<file path="config.mk">
export PLATFORM = asap7
export DESIGN_NAME = keypad_unit_flat
export DESIGN_NICKNAME = d
export VERILOG_FILES = /design/src/rtl/keypad_unit_pkg.sv /design/src/rtl/keypad_unit_if.sv /design/src/rtl/keypad_scanner.sv /design/src/rtl/keypad_unit.sv /design/src/flat_wrapper.sv
export SDC_FILE = /design/constraint.sdc
export NUM_CORES = 1
export LEC_CHECK = 0
export BUFFER_PORTS_ARGS = -buffer_cell BUFx2_ASAP7_75t_R
export CORE_MARGIN = 1
export CORE_UTILIZATION = 25
export CORNER = BC
export CTS_BUF_LIST = BUFx4_ASAP7_75t_R BUFx8_ASAP7_75t_R
export CTS_CLUSTER_SIZE = 24
export DETAILED_ROUTE_END_ITERATION = 10
export GPL_TIMING_DRIVEN = 0
export SLEW_MARGIN = 0
export SYNTH_ARGS = -nofsm -noshare
export SYNTH_HDL_FRONTEND = slang
export SYNTH_SLANG_ARGS = --single-unit
</file>
<file path="constraint.sdc">
# times in ps, capacitances in fF
create_clock -name clk -period 660 [get_ports clk]
set_input_delay 132 -clock clk [delete_from_list [all_inputs] [get_ports clk]]
set_output_delay 132 -clock clk [all_outputs]
set_load 2 [all_outputs]
</file>
<file path="src/rtl/keypad_unit_pkg.sv">
// Shared constants, scanner state encoding and helpers for the keypad unit.
// Key codes are the raw scan position row*4+col of a standard 4x4 keypad.
package keypad_unit_pkg;

  localparam int ISA_WIDTH = 32;
  localparam logic [3:0] MAX_DIGITS = 4'd9;

  localparam logic [3:0] KEY_1    = 4'd0;
  localparam logic [3:0] KEY_2    = 4'd1;
  localparam logic [3:0] KEY_3    = 4'd2;
  localparam logic [3:0] KEY_A    = 4'd3;
  localparam logic [3:0] KEY_4    = 4'd4;
  localparam logic [3:0] KEY_5    = 4'd5;
  localparam logic [3:0] KEY_6    = 4'd6;
  localparam logic [3:0] KEY_B    = 4'd7;
  localparam logic [3:0] KEY_7    = 4'd8;
  localparam logic [3:0] KEY_8    = 4'd9;
  localparam logic [3:0] KEY_9    = 4'd10;
  localparam logic [3:0] KEY_C    = 4'd11;
  localparam logic [3:0] KEY_STAR = 4'd12;
  localparam logic [3:0] KEY_0    = 4'd13;
  localparam logic [3:0] KEY_HASH = 4'd14;
  localparam logic [3:0] KEY_D    = 4'd15;

  typedef enum logic [1:0] {
    ST_SCAN     = 2'd0,
    ST_DEBOUNCE = 2'd1,
    ST_RELEASE  = 2'd2
  } scan_state_e;

  function automatic logic is_digit(input logic [3:0] code);
    logic r;
    case (code)
      KEY_0, KEY_1, KEY_2, KEY_3, KEY_4,
      KEY_5, KEY_6, KEY_7, KEY_8, KEY_9: r = 1'b1;
      default:                           r = 1'b0;
    endcase
    return r;
  endfunction

  function automatic logic [3:0] key_digit(input logic [3:0] code);
    logic [3:0] d;
    case (code)
      KEY_1:   d = 4'd1;
      KEY_2:   d = 4'd2;
      KEY_3:   d = 4'd3;
      KEY_4:   d = 4'd4;
      KEY_5:   d = 4'd5;
      KEY_6:   d = 4'd6;
      KEY_7:   d = 4'd7;
      KEY_8:   d = 4'd8;
      KEY_9:   d = 4'd9;
      default: d = 4'd0;
    endcase
    return d;
  endfunction

  // buffer*10 + digit without a general multiplier
  function automatic logic [ISA_WIDTH-1:0] append_digit(input logic [ISA_WIDTH-1:0] value,
                                                        input logic [3:0] digit);
    return (value << 3) + (value << 1) + ISA_WIDTH'(digit);
  endfunction

  function automatic logic [1:0] low_row(input logic [3:0] rows);
    logic [1:0] idx;
    if (!rows[0])      idx = 2'd0;
    else if (!rows[1]) idx = 2'd1;
    else if (!rows[2]) idx = 2'd2;
    else               idx = 2'd3;
    return idx;
  endfunction

  function automatic logic [3:0] col_drive(input logic [1:0] col);
    logic [3:0] drv;
    case (col)
      2'd0:    drv = 4'b1110;
      2'd1:    drv = 4'b1101;
      2'd2:    drv = 4'b1011;
      2'd3:    drv = 4'b0111;
      default: drv = 4'b1110;
    endcase
    return drv;
  endfunction

endpackage

</file>
<file path="src/rtl/keypad_unit_if.sv">
// CPU-facing signals of the keypad unit: load handshake, pause control, display info.
interface keypad_unit_if;
  import keypad_unit_pkg::*;

  logic                 keypad_read_enable;
  logic                 keypad_read_complete;
  logic [ISA_WIDTH-1:0] keypad_data;
  logic                 cpu_pause;
  logic                 cpu_resume;
  logic [3:0]           key_code;
  logic [3:0]           digit_cnt;

  modport slave (
    input  keypad_read_enable,
    output keypad_read_complete, keypad_data, cpu_pause, cpu_resume, key_code, digit_cnt
  );

  modport master (
    output keypad_read_enable,
    input  keypad_read_complete, keypad_data, cpu_pause, cpu_resume, key_code, digit_cnt
  );
endinterface

</file>
<file path="src/rtl/keypad_scanner.sv">
// Column scanner with row synchroniser and press/release debounce; emits one
// key_valid pulse per accepted press. SCAN_DIV must be at least 3.
module keypad_scanner
  import keypad_unit_pkg::*;
#(
  parameter int SCAN_DIV        = 50000,
  parameter int DEBOUNCE_CYCLES = 500000
) (
  input  logic       clk,
  input  logic       rst,
  input  logic [3:0] row_in,
  output logic [3:0] col_out,
  output logic       key_valid,
  output logic [3:0] key_code
);

  localparam int SW = $clog2(SCAN_DIV + 1);
  localparam int DW = $clog2(DEBOUNCE_CYCLES + 1);
  localparam logic [SW-1:0] SCAN_LAST   = SW'(SCAN_DIV - 1);
  // rows reflect a newly driven column only after the two synchroniser stages
  localparam logic [SW-1:0] SCAN_SETTLE = SW'(2);
  localparam logic [DW-1:0] DB_LAST     = DW'(DEBOUNCE_CYCLES - 1);

  logic [3:0]    row_meta_r, row_sync_r;
  scan_state_e   state_r, state_nxt_s;
  logic [SW-1:0] scan_cnt_r, scan_cnt_nxt_s;
  logic [DW-1:0] db_cnt_r, db_cnt_nxt_s;
  logic [1:0]    col_r, col_nxt_s;
  logic [3:0]    pat_r, pat_nxt_s;
  logic          event_s;
  logic [3:0]    event_code_s;
  logic [3:0]    col_out_r;
  logic          key_valid_r;
  logic [3:0]    key_code_r;

  // Two-flop synchroniser for the asynchronous row inputs
  always_ff @(posedge clk or posedge rst) begin
    if (rst) begin
      row_meta_r <= 4'hF;
      row_sync_r <= 4'hF;
    end else begin
      row_meta_r <= row_in;
      row_sync_r <= row_meta_r;
    end
  end

  // Next-state and counter logic for the scan/debounce/release FSM
  always_comb begin
    state_nxt_s    = state_r;
    scan_cnt_nxt_s = scan_cnt_r;
    db_cnt_nxt_s   = db_cnt_r;
    col_nxt_s      = col_r;
    pat_nxt_s      = pat_r;
    event_s        = 1'b0;
    event_code_s   = {low_row(pat_r), col_r};
    case (state_r)
      ST_SCAN: begin
        if ((scan_cnt_r >= SCAN_SETTLE) && (row_sync_r != 4'hF)) begin
          state_nxt_s  = ST_DEBOUNCE;
          pat_nxt_s    = row_sync_r;
          db_cnt_nxt_s = {DW{1'b0}};
        end else if (scan_cnt_r == SCAN_LAST) begin
          scan_cnt_nxt_s = {SW{1'b0}};
          col_nxt_s      = col_r + 2'd1;
        end else begin
          scan_cnt_nxt_s = scan_cnt_r + SW'(1);
        end
      end
      ST_DEBOUNCE: begin
        if (row_sync_r != pat_r) begin
          state_nxt_s    = ST_SCAN;
          scan_cnt_nxt_s = {SW{1'b0}};
          db_cnt_nxt_s   = {DW{1'b0}};
        end else if (db_cnt_r == DB_LAST) begin
          event_s      = 1'b1;
          state_nxt_s  = ST_RELEASE;
          db_cnt_nxt_s = {DW{1'b0}};
        end else begin
          db_cnt_nxt_s = db_cnt_r + DW'(1);
        end
      end
      ST_RELEASE: begin
        if (row_sync_r != 4'hF) begin
          db_cnt_nxt_s = {DW{1'b0}};
        end else if (db_cnt_r == DB_LAST) begin
          state_nxt_s    = ST_SCAN;
          scan_cnt_nxt_s = {SW{1'b0}};
          db_cnt_nxt_s   = {DW{1'b0}};
        end else begin
          db_cnt_nxt_s = db_cnt_r + DW'(1);
        end
      end
      default: begin
        state_nxt_s    = ST_SCAN;
        scan_cnt_nxt_s = {SW{1'b0}};
        db_cnt_nxt_s   = {DW{1'b0}};
        col_nxt_s      = 2'd0;
      end
    endcase
  end

  // FSM state, counters and registered outputs
  always_ff @(posedge clk or posedge rst) begin
    if (rst) begin
      state_r     <= ST_SCAN;
      scan_cnt_r  <= {SW{1'b0}};
      db_cnt_r    <= {DW{1'b0}};
      col_r       <= 2'd0;
      pat_r       <= 4'hF;
      col_out_r   <= 4'b1110;
      key_valid_r <= 1'b0;
      key_code_r  <= 4'd0;
    end else begin
      state_r     <= state_nxt_s;
      scan_cnt_r  <= scan_cnt_nxt_s;
      db_cnt_r    <= db_cnt_nxt_s;
      col_r       <= col_nxt_s;
      pat_r       <= pat_nxt_s;
      col_out_r   <= col_drive(col_nxt_s);
      key_valid_r <= event_s;
      if (event_s) begin
        key_code_r <= event_code_s;
      end
    end
  end

  assign col_out   = col_out_r;
  assign key_valid = key_valid_r;
  assign key_code  = key_code_r;

endmodule

</file>
<file path="src/rtl/keypad_unit.sv">
// Keypad entry unit: decimal entry buffer, enter/clear, pause toggle.
// Optional `KEYPAD_NEGATIVE_EN adds a sign key (C) applied on enter.
module keypad_unit
  import keypad_unit_pkg::*;
#(
  parameter int SCAN_DIV        = 50000,
  parameter int DEBOUNCE_CYCLES = 500000
) (
  input  logic          clk,
  input  logic          rst,
  input  logic [3:0]    row_in,
  output logic [3:0]    col_out,
  keypad_unit_if.slave  kif
);

  logic                 key_valid_s;
  logic [3:0]           scan_code_s;
  logic [ISA_WIDTH-1:0] buf_r, buf_nxt_s, entry_value_s;
  logic [ISA_WIDTH-1:0] data_r, data_nxt_s;
  logic [3:0]           cnt_r, cnt_nxt_s;
  logic [3:0]           code_r, code_nxt_s;
  logic                 complete_r, complete_nxt_s;
  logic                 pause_r, pause_nxt_s;
  logic                 paused_r, paused_nxt_s;
  logic                 resume_r, resume_nxt_s;
`ifdef KEYPAD_NEGATIVE_EN
  logic                 sign_r, sign_nxt_s;
`endif

  keypad_scanner #(
    .SCAN_DIV        (SCAN_DIV),
    .DEBOUNCE_CYCLES (DEBOUNCE_CYCLES)
  ) u_scanner (
    .clk       (clk),
    .rst       (rst),
    .row_in    (row_in),
    .col_out   (col_out),
    .key_valid (key_valid_s),
    .key_code  (scan_code_s)
  );

  // Value delivered on enter, with the optional sign applied
  always_comb begin
`ifdef KEYPAD_NEGATIVE_EN
    if (sign_r) begin
      entry_value_s = ISA_WIDTH'(0) - buf_r;
    end else begin
      entry_value_s = buf_r;
    end
`else
    entry_value_s = buf_r;
`endif
  end

  // Key event decode into entry buffer, enter and pause actions
  always_comb begin
    buf_nxt_s      = buf_r;
    cnt_nxt_s      = cnt_r;
    data_nxt_s     = data_r;
    code_nxt_s     = code_r;
    complete_nxt_s = 1'b0;
    pause_nxt_s    = 1'b0;
    paused_nxt_s   = paused_r;
    resume_nxt_s   = resume_r;
`ifdef KEYPAD_NEGATIVE_EN
    sign_nxt_s     = sign_r;
`endif
    if (key_valid_s) begin
      code_nxt_s = scan_code_s;
      if (is_digit(scan_code_s)) begin
        if (kif.keypad_read_enable && (cnt_r < MAX_DIGITS)) begin
          buf_nxt_s = append_digit(buf_r, key_digit(scan_code_s));
          cnt_nxt_s = cnt_r + 4'd1;
        end else begin
          buf_nxt_s = buf_r;
        end
      end else begin
        case (scan_code_s)
          KEY_A: begin
            paused_nxt_s = ~paused_r;
            pause_nxt_s  = ~paused_r;
            resume_nxt_s = paused_r;
          end
          KEY_B: begin
            if (kif.keypad_read_enable) begin
              buf_nxt_s  = {ISA_WIDTH{1'b0}};
              cnt_nxt_s  = 4'd0;
`ifdef KEYPAD_NEGATIVE_EN
              sign_nxt_s = 1'b0;
`endif
            end else begin
              buf_nxt_s = buf_r;
            end
          end
          KEY_C: begin
`ifdef KEYPAD_NEGATIVE_EN
            if (kif.keypad_read_enable) begin
              sign_nxt_s = ~sign_r;
            end else begin
              sign_nxt_s = sign_r;
            end
`endif
          end
          KEY_D: begin
            if (kif.keypad_read_enable) begin
              data_nxt_s     = entry_value_s;
              complete_nxt_s = 1'b1;
              buf_nxt_s      = {ISA_WIDTH{1'b0}};
              cnt_nxt_s      = 4'd0;
`ifdef KEYPAD_NEGATIVE_EN
              sign_nxt_s     = 1'b0;
`endif
            end else begin
              data_nxt_s = data_r;
            end
          end
          default: begin
            buf_nxt_s = buf_r;
          end
        endcase
      end
    end else begin
      code_nxt_s = code_r;
    end
  end

  // Entry, pause and output registers
  always_ff @(posedge clk or posedge rst) begin
    if (rst) begin
      buf_r      <= {ISA_WIDTH{1'b0}};
      cnt_r      <= 4'd0;
      data_r     <= {ISA_WIDTH{1'b0}};
      code_r     <= 4'd0;
      complete_r <= 1'b0;
      pause_r    <= 1'b0;
      paused_r   <= 1'b0;
      resume_r   <= 1'b1;
`ifdef KEYPAD_NEGATIVE_EN
      sign_r     <= 1'b0;
`endif
    end else begin
      buf_r      <= buf_nxt_s;
      cnt_r      <= cnt_nxt_s;
      data_r     <= data_nxt_s;
      code_r     <= code_nxt_s;
      complete_r <= complete_nxt_s;
      pause_r    <= pause_nxt_s;
      paused_r   <= paused_nxt_s;
      resume_r   <= resume_nxt_s;
`ifdef KEYPAD_NEGATIVE_EN
      sign_r     <= sign_nxt_s;
`endif
    end
  end

  assign kif.keypad_read_complete = complete_r;
  assign kif.keypad_data          = data_r;
  assign kif.cpu_pause            = pause_r;
  assign kif.cpu_resume           = resume_r;
  assign kif.key_code             = code_r;
  assign kif.digit_cnt            = cnt_r;

endmodule

</file>
<file path="src/flat_wrapper.sv">
// flat-port wrapper written by rule: the top's interface ports become plain ports
module keypad_unit_flat import keypad_unit_pkg::*;
#(
  parameter int SCAN_DIV        = 50000,
  parameter int DEBOUNCE_CYCLES = 500000
)
  (clk, rst, row_in, col_out, kif_keypad_read_enable, kif_keypad_read_complete, kif_keypad_data, kif_cpu_pause, kif_cpu_resume, kif_key_code, kif_digit_cnt);
  keypad_unit_if kif_i ();
  input  logic clk;
  input  logic rst;
  input  logic [3:0] row_in;
  output logic [3:0] col_out;
  input wire logic [$bits(kif_i.keypad_read_enable)-1:0] kif_keypad_read_enable;
  output wire logic [$bits(kif_i.keypad_read_complete)-1:0] kif_keypad_read_complete;
  output wire logic [$bits(kif_i.keypad_data)-1:0] kif_keypad_data;
  output wire logic [$bits(kif_i.cpu_pause)-1:0] kif_cpu_pause;
  output wire logic [$bits(kif_i.cpu_resume)-1:0] kif_cpu_resume;
  output wire logic [$bits(kif_i.key_code)-1:0] kif_key_code;
  output wire logic [$bits(kif_i.digit_cnt)-1:0] kif_digit_cnt;
  assign kif_i.keypad_read_enable = kif_keypad_read_enable;
  assign kif_keypad_read_complete = kif_i.keypad_read_complete;
  assign kif_keypad_data = kif_i.keypad_data;
  assign kif_cpu_pause = kif_i.cpu_pause;
  assign kif_cpu_resume = kif_i.cpu_resume;
  assign kif_key_code = kif_i.key_code;
  assign kif_digit_cnt = kif_i.digit_cnt;
  keypad_unit #(.SCAN_DIV(SCAN_DIV), .DEBOUNCE_CYCLES(DEBOUNCE_CYCLES)) u_core (.clk(clk), .rst(rst), .row_in(row_in), .col_out(col_out), .kif(kif_i));
endmodule
</file>
<file path="asap7_excerpts/config.mk">
# Some lines of asap7/config.mk
# The design's config.mk overrides what is set with ?=.
export DONT_USE_CELLS          = *x1p*_ASAP7* *xp*_ASAP7*
export DONT_USE_CELLS          += SDF* ICG*
export IO_PLACER_H             ?= M4
export IO_PLACER_V             ?= M5
export MIN_ROUTING_LAYER       ?= M2
export MIN_CLK_ROUTING_LAYER   ?= M4
export MAX_ROUTING_LAYER       ?= M7
</file>
<file path="asap7_excerpts/tech.lef">
# Some lines of asap7/lef/asap7_tech_1x_201209.lef
LAYER M1
  TYPE ROUTING ;
  DIRECTION VERTICAL ;
  PITCH 0.036 ;
  WIDTH 0.018 ;
END M1
LAYER M2
  TYPE ROUTING ;
  DIRECTION HORIZONTAL ;
  WIDTH 0.018 ;
  PITCH 0.045 0.036 ;
END M2
LAYER M3
  TYPE ROUTING ;
  DIRECTION VERTICAL ;
  PITCH 0.036 ;
  WIDTH 0.018 ;
END M3
LAYER M4
  TYPE ROUTING ;
  DIRECTION HORIZONTAL ;
  PITCH 0.048 ;
  WIDTH 0.024 ;
END M4
LAYER M5
  TYPE ROUTING ;
  DIRECTION VERTICAL ;
  PITCH 0.048 ;
  WIDTH 0.024 ;
END M5
LAYER M6
  TYPE ROUTING ;
  DIRECTION HORIZONTAL ;
  PITCH 0.064 ;
  WIDTH 0.032 ;
END M6
LAYER M7
  TYPE ROUTING ;
  DIRECTION VERTICAL ;
  PITCH 0.064 ;
  WIDTH 0.032 ;
  TYPE ROUTING ;
  DIRECTION VERTICAL ;
END M7
# Some lines of asap7/lef/asap7sc7p5t_28_R_1x_220121a.lef
SITE asap7sc7p5t
  CLASS CORE ;
  SIZE 0.054 BY 0.270 ;
END asap7sc7p5t
</file>
<file path="asap7_excerpts/setRC.tcl">
# Some lines of asap7/setRC.tcl
# kohm/um and fF/um, for estimates until the routed wires are extracted.
set_layer_rc -layer M2 -resistance 4.62311E-02 -capacitance 1.84542E-01
set_layer_rc -layer M3 -resistance 3.63251E-02 -capacitance 1.53955E-01
set_layer_rc -layer M4 -resistance 2.03083E-02 -capacitance 1.89434E-01
set_layer_rc -layer M5 -resistance 1.93005E-02 -capacitance 1.71593E-01
set_layer_rc -layer M6 -resistance 1.18619E-02 -capacitance 1.76146E-01
set_layer_rc -layer M7 -resistance 1.25311E-02 -capacitance 1.47030E-01
set_wire_rc -signal -resistance 3.23151E-02 -capacitance 1.73323E-01
set_wire_rc -clock -resistance 5.13971E-02 -capacitance 1.44549E-01
</file>
<file path="asap7_excerpts/cells.lib">
/* An excerpt, not the whole library; the values are those that the flow read. Cells: for some kinds
   of gate, the type with the most total area after synthesis. Some cells of the worst setup path
   after layout are included. Delay tables are given for some arcs of that path. Further tables are
   examples, with their first few index points only. Units and nominal conditions, the same in each
   file, are given once. Everything else is left out. */
/* asap7/lib/NLDM/asap7sc7p5t_INVBUF_RVT_FF_nldm_220122.lib.gz */
library (asap7sc7p5t_INVBUF_RVT_FF_nldm_211120) {
  delay_model : table_lookup;
  capacitive_load_unit (1,ff);
  leakage_power_unit : "1pW";
  time_unit : "1ps";
  voltage_unit : "1V";
  nom_temperature : 0;
  nom_voltage : 0.77;
  operating_conditions (PVT_0P77V_0C) {
    process : 1;
    temperature : 0;
    voltage : 0.77;
  }
  lu_table_template (delay_template_7x7_x1) {
    variable_1 : input_net_transition;
    variable_2 : total_output_net_capacitance;
  }
  cell (BUFx2_ASAP7_75t_R) {
    area : 0.0729;
    pin (Y) {
      direction : output;
      function : "A";
      max_capacitance : 92.16;
      timing () {
        related_pin : "A";
        timing_sense : positive_unate;
        timing_type : combinational;
        cell_fall (delay_template_7x7_x1) {
          index_1 ("5, 10, 20, 40, 80, 160, 320");
          index_2 ("1.44, 2.88, 5.76, 11.52, 23.04, 46.08, 92.16");
          values ( \
            "13.3951, 15.6055, 19.421, 26.363, 39.8217, 66.6058, 120.096", \
            "15.033, 17.2451, 21.0313, 27.9712, 41.4448, 68.2199, 121.71", \
            "18.1586, 20.3794, 24.1683, 31.066, 44.5322, 71.325, 124.821", \
            "22.9131, 25.2633, 29.1814, 36.1697, 49.6531, 76.4239, 129.922", \
            "29.5341, 32.0679, 36.0939, 43.2757, 56.7233, 83.4518, 136.725", \
            "38.7051, 41.5085, 45.8997, 53.2235, 66.7106, 93.3994, 146.873", \
            "51.8613, 55.0698, 59.9474, 67.7138, 81.4166, 108.192, 161.789" \
          );
        }
      }
    }
    pin (A) {
      direction : input;
      capacitance : 0.577042;
    }
  }
}
/* asap7/lib/NLDM/asap7sc7p5t_OA_RVT_FF_nldm_211120.lib.gz */
library (asap7sc7p5t_OA_RVT_FF_nldm_211120) {
  lu_table_template (delay_template_7x7_x1) {
    variable_1 : input_net_transition;
    variable_2 : total_output_net_capacitance;
  }
  cell (OA21x2_ASAP7_75t_R) {
    area : 0.10206;
    leakage_power () {
      value : 118.393;
    }
    pin (Y) {
      direction : output;
      function : "(A1 * B) + (A2 * B)";
      max_capacitance : 92.16;
      timing () {
        related_pin : "A1";
        timing_sense : positive_unate;
        timing_type : combinational;
        cell_fall (delay_template_7x7_x1) {
          index_1 ("5, 10, 20, 40, 80, 160, 320");
          index_2 ("1.44, 2.88, 5.76, 11.52, 23.04, 46.08, 92.16");
          values ( \
            "16.9888, 19.4744, 23.5925, 30.8285, 44.4644, 71.2803, 124.764", \
            "18.0556, 20.5361, 24.6566, 31.9028, 45.534, 72.3642, 125.871", \
            "20.2547, 22.7275, 26.8179, 34.0033, 47.6281, 74.5127, 127.923", \
            "23.7309, 26.284, 30.5035, 37.8566, 51.5199, 78.3427, 131.831", \
            "29.0106, 31.7012, 36.047, 43.5237, 57.2979, 84.1206, 137.581", \
            "36.7434, 39.6477, 44.2654, 51.9074, 65.7758, 92.7177, 146.326", \
            "48.0763, 51.3305, 56.2412, 64.256, 78.4745, 105.434, 158.912" \
          );
        }
      }
    }
    pin (A1) {
      direction : input;
      capacitance : 0.618357;
    }
    pin (A2) {
      direction : input;
      capacitance : 0.64849;
    }
    pin (B) {
      direction : input;
      capacitance : 0.636321;
    }
  }
}
/* asap7/lib/NLDM/asap7sc7p5t_SIMPLE_RVT_FF_nldm_211120.lib.gz */
library (asap7sc7p5t_SIMPLE_RVT_FF_nldm_250407) {
  power_lut_template (power_template_7x7) {
    variable_1 : input_transition_time;
    variable_2 : total_output_net_capacitance;
  }
  cell (XNOR2x2_ASAP7_75t_R) {
    area : 0.16038;
    cell_leakage_power : 154.365;
    leakage_power () {
      value : 154.365;
    }
    pin (Y) {
      direction : output;
      function : "(A * B) + (!A * !B)";
      max_capacitance : 92.16;
      internal_power () {
        related_pin : "B";
        rise_power (power_template_7x7) {
          index_1 ("5, 10");
          index_2 ("1.44, 2.88, 5.76");
          values ( \
            "1.28126, 1.30148, 1.31864", \
            "1.26902, 1.28803, 1.30624" \
          );
        }
      }
    }
    pin (A) {
      direction : input;
      capacitance : 1.08224;
    }
    pin (B) {
      direction : input;
      capacitance : 1.01434;
    }
  }
}
/* asap7/lib/NLDM/asap7sc7p5t_SEQ_RVT_FF_nldm_220123.lib */
library (asap7sc7p5t_SEQ_RVT_FF_nldm_220123) {
  lu_table_template (delay_template_7x7) {
    variable_1 : input_net_transition;
    variable_2 : total_output_net_capacitance;
  }
  power_lut_template (passive_power_template_7x1) {
    variable_1 : input_transition_time;
  }
  cell (DFFASRHQNx1_ASAP7_75t_R) {
    area : 0.37908;
    leakage_power () {
      value : 190.671;
    }
    pin (QN) {
      direction : output;
      function : "IQN";
      max_capacitance : 46.08;
      timing () {
        related_pin : "CLK";
        timing_sense : non_unate;
        timing_type : rising_edge;
        cell_fall (delay_template_7x7) {
          index_1 ("5, 10, 20, 40, 80, 160, 320");
          index_2 ("0.72, 1.44, 2.88, 5.76, 11.52, 23.04, 46.08");
          values ( \
            "36.5224, 40.4407, 46.7566, 56.3899, 71.9257, 99.6584, 153.253", \
            "38.0546, 41.9779, 48.2945, 57.9249, 73.4601, 101.169, 154.744", \
            "40.8568, 44.7739, 51.0991, 60.73, 76.2625, 103.966, 157.508", \
            "45.0069, 48.9207, 55.2367, 64.8754, 80.4174, 108.155, 161.747", \
            "50.5199, 54.4289, 60.7485, 70.3828, 85.9414, 113.695, 167.257", \
            "57.7569, 61.6462, 67.9493, 77.5765, 93.1119, 120.851, 174.49", \
            "66.8251, 70.6945, 76.9778, 86.5942, 102.135, 129.85, 183.41" \
          );
        }
      }
    }
    pin (CLK) {
      direction : input;
      capacitance : 0.503152;
      internal_power () {
        when : "(!D * !RESETN * !SETN * !QN)";
        rise_power (passive_power_template_7x1) {
          index_1 ("5, 10");
          values ( \
            "0.3345, 0.32966" \
          );
        }
      }
    }
    pin (D) {
      direction : input;
      capacitance : 0.623429;
    }
    pin (RESETN) {
      direction : input;
      capacitance : 0.802909;
    }
    pin (SETN) {
      direction : input;
      capacitance : 1.16446;
    }
    ff (IQN,IQNN) {
      clear : "!SETN";
      clocked_on : "CLK";
      next_state : "!D";
      preset : "!RESETN";
    }
  }
}
</file>
# The excerpt's cells in the synthesized netlist
synth_cells_by_type:
  columns: ["cell_type", "count", "total_area_um2"]
  rows:
  - ["DFFASRHQNx1", 136, 51.555]
  - ["XNOR2x2", 68, 10.906]
  - ["OA21x2", 77, 7.859]
  - ["BUFx2", 57, 4.155]
  - ["other types (36)", 680, 63.350]
  - ["total", 1018, 137.825]

# Slew, load and delay along the final worst setup path
# Loads are pin plus wire capacitance. Wire resistance can move a delay away from a plain table lookup.
layout_path_start:
  kind: "flip-flop to flip-flop"
  launch_clock_arrival_ps: 53.4
layout_path_arcs:
  columns: ["cell_type", "arc", "edge_in_out", "input_wire_delay_ps", "in_slew_ps", "output_load_fF", "cell_delay_ps"]
  rows:
  - ["DFFASRHQNx1", "CLK->QN", "rise->fall", 0.0, 14.9, 2.38, 47.4]
  - ["BUFx2", "A->Y", "fall->fall", 0.1, 24.7, 8.66, 28.3]
  - ["INVx1", "A->Y", "fall->rise", 0.7, 26.3, 5.68, 25.4]
  - ["OR3x1", "B->Y", "rise->rise", 0.5, 39.1, 1.74, 19.6]
  - ["FAx1", "CI->CON", "rise->fall", 0.1, 13.3, 5.06, 31.1]
  - ["FAx1", "CON->SN", "fall->rise", 0.0, 63.4, 0.76, 20.0]
  - ["INVx1", "A->Y", "rise->fall", 0.1, 29.9, 2.31, 14.5]
  - ["FAx1", "B->CON", "fall->rise", 0.1, 18.6, 4.60, 39.1]
  - ["FAx1", "A->CON", "rise->fall", 0.2, 67.4, 3.78, 34.8]
  - ["NOR2x1", "B->Y", "fall->rise", 0.4, 56.8, 1.28, 15.9]
  - ["OA21x2", "A2->Y", "rise->rise", 0.1, 20.7, 1.33, 19.2]
  - ["AOI22x1", "B2->Y", "rise->fall", 0.1, 8.9, 3.55, 14.2]
  - ["OA211x2", "A1->Y", "fall->fall", 0.7, 25.5, 0.86, 25.5]
  - ["OR3x1", "A->Y", "fall->fall", 0.1, 9.6, 4.33, 29.3]
  - ["OA211x2", "A1->Y", "fall->fall", 0.8, 27.5, 3.22, 30.2]
  - ["OA21x2", "A1->Y", "fall->fall", 0.7, 16.3, 3.35, 22.3]
  - ["OR5x1", "E->Y", "fall->fall", 0.6, 13.5, 1.50, 36.2]
  - ["NAND3x1", "B->Y", "fall->rise", 0.1, 15.8, 0.87, 13.1]
layout_path_end:
  arrival_ps: 525.0
  required_ps: 695.6
  slack_ps: 170.6

==> summary by stage <==
Clock tree
The CTS tree is done. The H-tree depth is 4. The clock-pin slew reported for the worst setup and hold paths after clock tree synthesis is 15 ps. The clock passes through at most 2 buffers. For this design, the CTS-stage hold fixing added 0 buffers. The number of clock sinks is about 140.

In this run, post-CTS repair resized a total of 0 instances. The TritonCTS buffer count is 17. The CTS root buffer is BUFx8_ASAP7_75t_R. The setup fix buffers added after clock tree synthesis is 0. The worst-skew pair later-pin latency is 54 ps.

GRT
The maximum number of pins on one net before global-route repair is 38. The via count of the first global-routing pass is about 8900. The first-pass GRT wire length is 4580 um.

The combined global-route utilization of all metal layers is 5.46%. For this run the aggregate overflow at the end of global routing stands at 0.

Pwr
The reported net switching power is about 0.00023 W. The worst voltage drop across the vdd grid is between 1.5 and 2 mV. In this run switching power makes up approximately 36% of total power. Per report_power, the combinational group accounts for 19.8% of the total.

The share of total power dissipated in the clock network is 45.4%. The total power divided by cell area is ~4000 nW/um^2. The internal power component is 0.000409 W. Registers are responsible for a little over a third of the overall power. For this design the static power due to leakage is approximately 96 nW.

Worst hold path
The type of the tightest min-delay check is reg2reg. The path with the worst hold slack has its endpoint at u_core.u_scanner.row_sync_r[1]. The launch point of the worst hold path is u_core.u_scanner.row_meta_r[1].

The hold path depth is 1.

Routing
The via-per-instance ratio is a little under 7. Once detail routing completed, the nets flagged for antenna violations numbered 0. Summed over all layers, the routed wires come to roughly 2900 um. The DRC violation count after routing is 0. The final route contains 9677 vias. The violation count after the first detailed-routing iteration is 230. Dividing the detail-routed wire length by the instance count gives ~2 um. The first detailed-routing pass ran for 3 iterations.

Layout
0 antenna diodes ended up in the layout. The count of fill cells added during filler insertion is around 2400. The signed area change from the synthesized netlist to the final layout is 15.4%.

The area occupied by multi-input gates is about 76 sq um. The count of cells in the finished layout, fillers not included, comes to ~1400. Of the cells placed in the final design, the portion with a size suffix greater than 1 is between 30 and 40%. Across the whole layout, storage elements account for roughly 52 sq um.

The number of nets in the layout is 1238.

Synth
By area the synthesized netlist is led by DFFASRHQNx1_ASAP7_75t_R (37%), XNOR2x2_ASAP7_75t_R (7.9%), OA21x2_ASAP7_75t_R (5.7%). The post-synthesis area per instance is about 0.14 sq um. The gate count after technology mapping is between 1000 and 1500.

The top cell type's share of synthesized area is ~37%. The count of yosys warnings during synthesis is 1. The number of distinct standard cells referenced by the synthesized netlist is 40. The sequential cell area fraction in the yosys report is a little under two fifths.

In this run, synthesis produced a sequential element count of 136. The cell type with the highest aggregate area in the netlist is DFFASRHQNx1_ASAP7_75t_R. The synthesized netlist occupies a cell area of 138 sq um.

Timing
For the pin with the worst max-slew slack, the measured transition is 103 ps. The tightest slew margin relative to the limit is about two thirds. Setup repair after global routing left no endpoint under its margin.

The clock period minus final worst setup slack is about 490 ps. Adding up every negative setup slack in the final design gives 0 ps. The total count of max-transition violations in the final report is 0. The count of final setup violators is 0. The highest achievable clock rate is slightly above 2000 MHz. The period utilization is 74.1%. The clock tree skew after final layout is roughly 7.3 ps. The number of failing hold endpoints at the final stage is 0.

Critical path
Tracing the worst setup path back leads to its startpoint at u_core.u_scanner.key_code[2]. The data required time of the critical path is 696 ps. Along the worst path, the maximum fanout reaches 10. The endpoint class of the critical path is a register. The depth of the worst register-to-register path is 16. Across all register-to-register paths, the minimum setup slack is 171 ps.

The capture point of the worst reg-to-reg path is u_core.buf_r[29]. The type of the worst setup path is reg2reg. The worst register-to-register path begins at u_core.u_scanner.key_code[2].

The critical path data arrival time is around 530 ps. The worst setup path is launched from a register.

Floorplan
In this run the core area contains 86 standard-cell rows. The height of the die is approximately 25 um. The effective utilization at floorplan is between 20% and 30%.

The I/O pin total is between 50 and 60. In this run the horizontal extent of the chip is approximately 25 um. After floorplanning, the core was sized to cover 544 sq um. The die covers approximately 650 sq um.

Place
The wire-length estimate of the detail-placed layout is between 2000 and 2500 um. Including well taps, the total number of placed cells is ~1400. The routability congestion estimate from global placement is roughly 0.56. Port buffering added 53 buffers.

Job
Max-cap violations in this run came to 0.

Outcome
The flow ran to the end, and the final reports show no timing, DRC or antenna violations.
[logic make-up (layout without fill, tap and decap cells)]
kind of cell | after synthesis | count (layout) | synth area share, %
buffers and inverters | 184 | 272 | 7.08
adders and majority gates | 21 | 21 | 2.16
and+or+nand+nor | 354 | 354 | 23.4
xor gates and xnor gates | 100 | 100 | 11.6
AOI/OAI and AO/OA | 222 | 222 | 18.3
other | 1 | 136 | 0.0317
DFF | 136 | 136 | 37.4
[power groups by stage]
stage               Sequential (W)  Combinational (W)  Clock, W
floorplan                 0.000225           0.000110         0
global placement          0.000227           0.000122         0
detailed placement        0.000227           0.000126         0
CTS                       0.000222           0.000126  0.000295
global route              0.000223           0.000134  0.000305
finish                    0.000222           0.000127  0.000290
[critical path, stage by stage (launching register included)]
cell and delay [ps]:
DFFASRHQNx1_ASAP7_75t_R 47, BUFx2_ASAP7_75t_R 28, INVx1_ASAP7_75t_R 25, OR3x1_ASAP7_75t_R 20, FAx1_ASAP7_75t_R 51, INVx1_ASAP7_75t_R 14, FAx1_ASAP7_75t_R 39, FAx1_ASAP7_75t_R 35
NOR2x1_ASAP7_75t_R 16, OA21x2_ASAP7_75t_R 19, AOI22x1_ASAP7_75t_R 14, OA211x2_ASAP7_75t_R 26, OR3x1_ASAP7_75t_R 29, OA211x2_ASAP7_75t_R 30, OA21x2_ASAP7_75t_R 22, OR5x1_ASAP7_75t_R 36
NAND3x1_ASAP7_75t_R 13
[registers in the layout, summed over array words and instances (netlist names)]
name	flops
u_core.u_scanner.col_out	4
u_core.buf_r	32
u_core.kif.cpu_resume	1
u_core.u_scanner.key_valid	1
u_core.kif.digit_cnt	4
u_core.paused_r	1
u_core.kif.key_code	4
u_core.u_scanner.key_code	4
u_core.kif.keypad_read_complete	1
u_core.u_scanner.row_meta_r	4
u_core.u_scanner.row_sync_r	4
u_core.kif.keypad_data	32
u_core.u_scanner.col_r	2
u_core.u_scanner.scan_cnt_r	16
u_core.u_scanner.db_cnt_r	19
u_core.kif.cpu_pause	1
u_core.u_scanner.pat_r	4
u_core.u_scanner.state_r	2
[per-stage QoR]
step	cell area, sq um	hold WS [ps]	util, %	total power (W)	setup WS (ps)
6_report	159	29.7	29.2	0.000638	171
5_1_grt	159	31.5	29.2	0.000662	151
4_1_cts	159	31.5	29.2	0.000644	173
3_5_place_dp	154	31.3	28.2	0.000352	178
3_3_place_gp	153	31.6	28.0	0.000349	13.7
2_1_floorplan	144	30.8	-	0.000335	157
[cell usage in the layout (no fill, tap or decap), types with 16 or more instances in the layout]
cell	count
OAI21x1_ASAP7_75t_R	27
TIEHIx1_ASAP7_75t_R	136
OA21x2_ASAP7_75t_R	77
AND2x2_ASAP7_75t_R	47
AND3x1_ASAP7_75t_R	38
BUFx2_ASAP7_75t_R	110
XOR2x2_ASAP7_75t_R	32
OR3x1_ASAP7_75t_R	60
AO21x1_ASAP7_75t_R	45
DFFASRHQNx1_ASAP7_75t_R	136
NOR2x1_ASAP7_75t_R	36
INVx1_ASAP7_75t_R	125
OR4x1_ASAP7_75t_R	27
BUFx8_ASAP7_75t_R	19
MAJx2_ASAP7_75t_R	18
OR2x2_ASAP7_75t_R	30
AO22x1_ASAP7_75t_R	23
NAND2x1_ASAP7_75t_R	84
OA211x2_ASAP7_75t_R	16
XNOR2x2_ASAP7_75t_R	68
[synth_stat cells]
cell type                  n
BUFx3_ASAP7_75t_R          1
OR4x1_ASAP7_75t_R         27
OA22x2_ASAP7_75t_R         4
AND4x1_ASAP7_75t_R        12
OAI21x1_ASAP7_75t_R       27
OA222x2_ASAP7_75t_R        2
AND2x2_ASAP7_75t_R        47
BUFx2_ASAP7_75t_R         57
FAx1_ASAP7_75t_R           3
NAND3x1_ASAP7_75t_R        1
XOR2x2_ASAP7_75t_R        32
OAI22x1_ASAP7_75t_R        3
AO211x2_ASAP7_75t_R        3
INVx1_ASAP7_75t_R        126
AO21x1_ASAP7_75t_R        45
NOR2x1_ASAP7_75t_R        36
DFFASRHQNx1_ASAP7_75t_R  136
AOI22x1_ASAP7_75t_R        4
AO221x1_ASAP7_75t_R        1
AND2x4_ASAP7_75t_R         1
TIEHIx1_ASAP7_75t_R        1
OA31x2_ASAP7_75t_R         2
AOI21x1_ASAP7_75t_R        8
OA211x2_ASAP7_75t_R       16
AND3x1_ASAP7_75t_R        38
NOR3x1_ASAP7_75t_R         1
AO32x1_ASAP7_75t_R         3
AO31x2_ASAP7_75t_R         3
AO22x1_ASAP7_75t_R        23
OR2x4_ASAP7_75t_R          3
AND5x1_ASAP7_75t_R         5
OR2x2_ASAP7_75t_R         30
AOI211x1_ASAP7_75t_R       1
OA21x2_ASAP7_75t_R        77
MAJx2_ASAP7_75t_R         18
OR4x2_ASAP7_75t_R          2
NAND2x1_ASAP7_75t_R       84
OR3x1_ASAP7_75t_R         60
XNOR2x2_ASAP7_75t_R       68
OR5x1_ASAP7_75t_R          7
[worst max path at each step]
stage / endpoint / slack, ps / depth (start not counted)
finish: u_core.buf_r[29] / 171 / 16
global route: u_core.buf_r[29] / 151 / 16
CTS: u_core.buf_r[29] / 173 / 16
detailed placement: u_core.buf_r[29] / 178 / 16
global placement: u_core.u_scanner.col_out[3] / 14 / 2
floorplan: u_core.kif.cpu_resume / 157 / 1
[per-layer routing]
layer	part of all wire (%)	vias up	GRT usage [%]	wire [um]
M1	-	3689	-	-
M2	42	5588	12.9	1210
M3	50	349	11.0	1440
M4	6.5	49	1.70	186
M5	1.6	2	1.08	45
M6	0	0	0	0
M7	0	-	0	0
[area by class of cell]
cell class,instances,share of cell area [%]
clock buffer,19,2.09
clock inverter,13,1.36
multi-input combinational,697,48.1
buffer,58,2.67
tie,136,3.74
tap,172,3.15
sequential,136,32.4
timing repair buffer,56,3.03
inverter,126,3.48
Note: power is estimated with default switching activity, not from simulation.
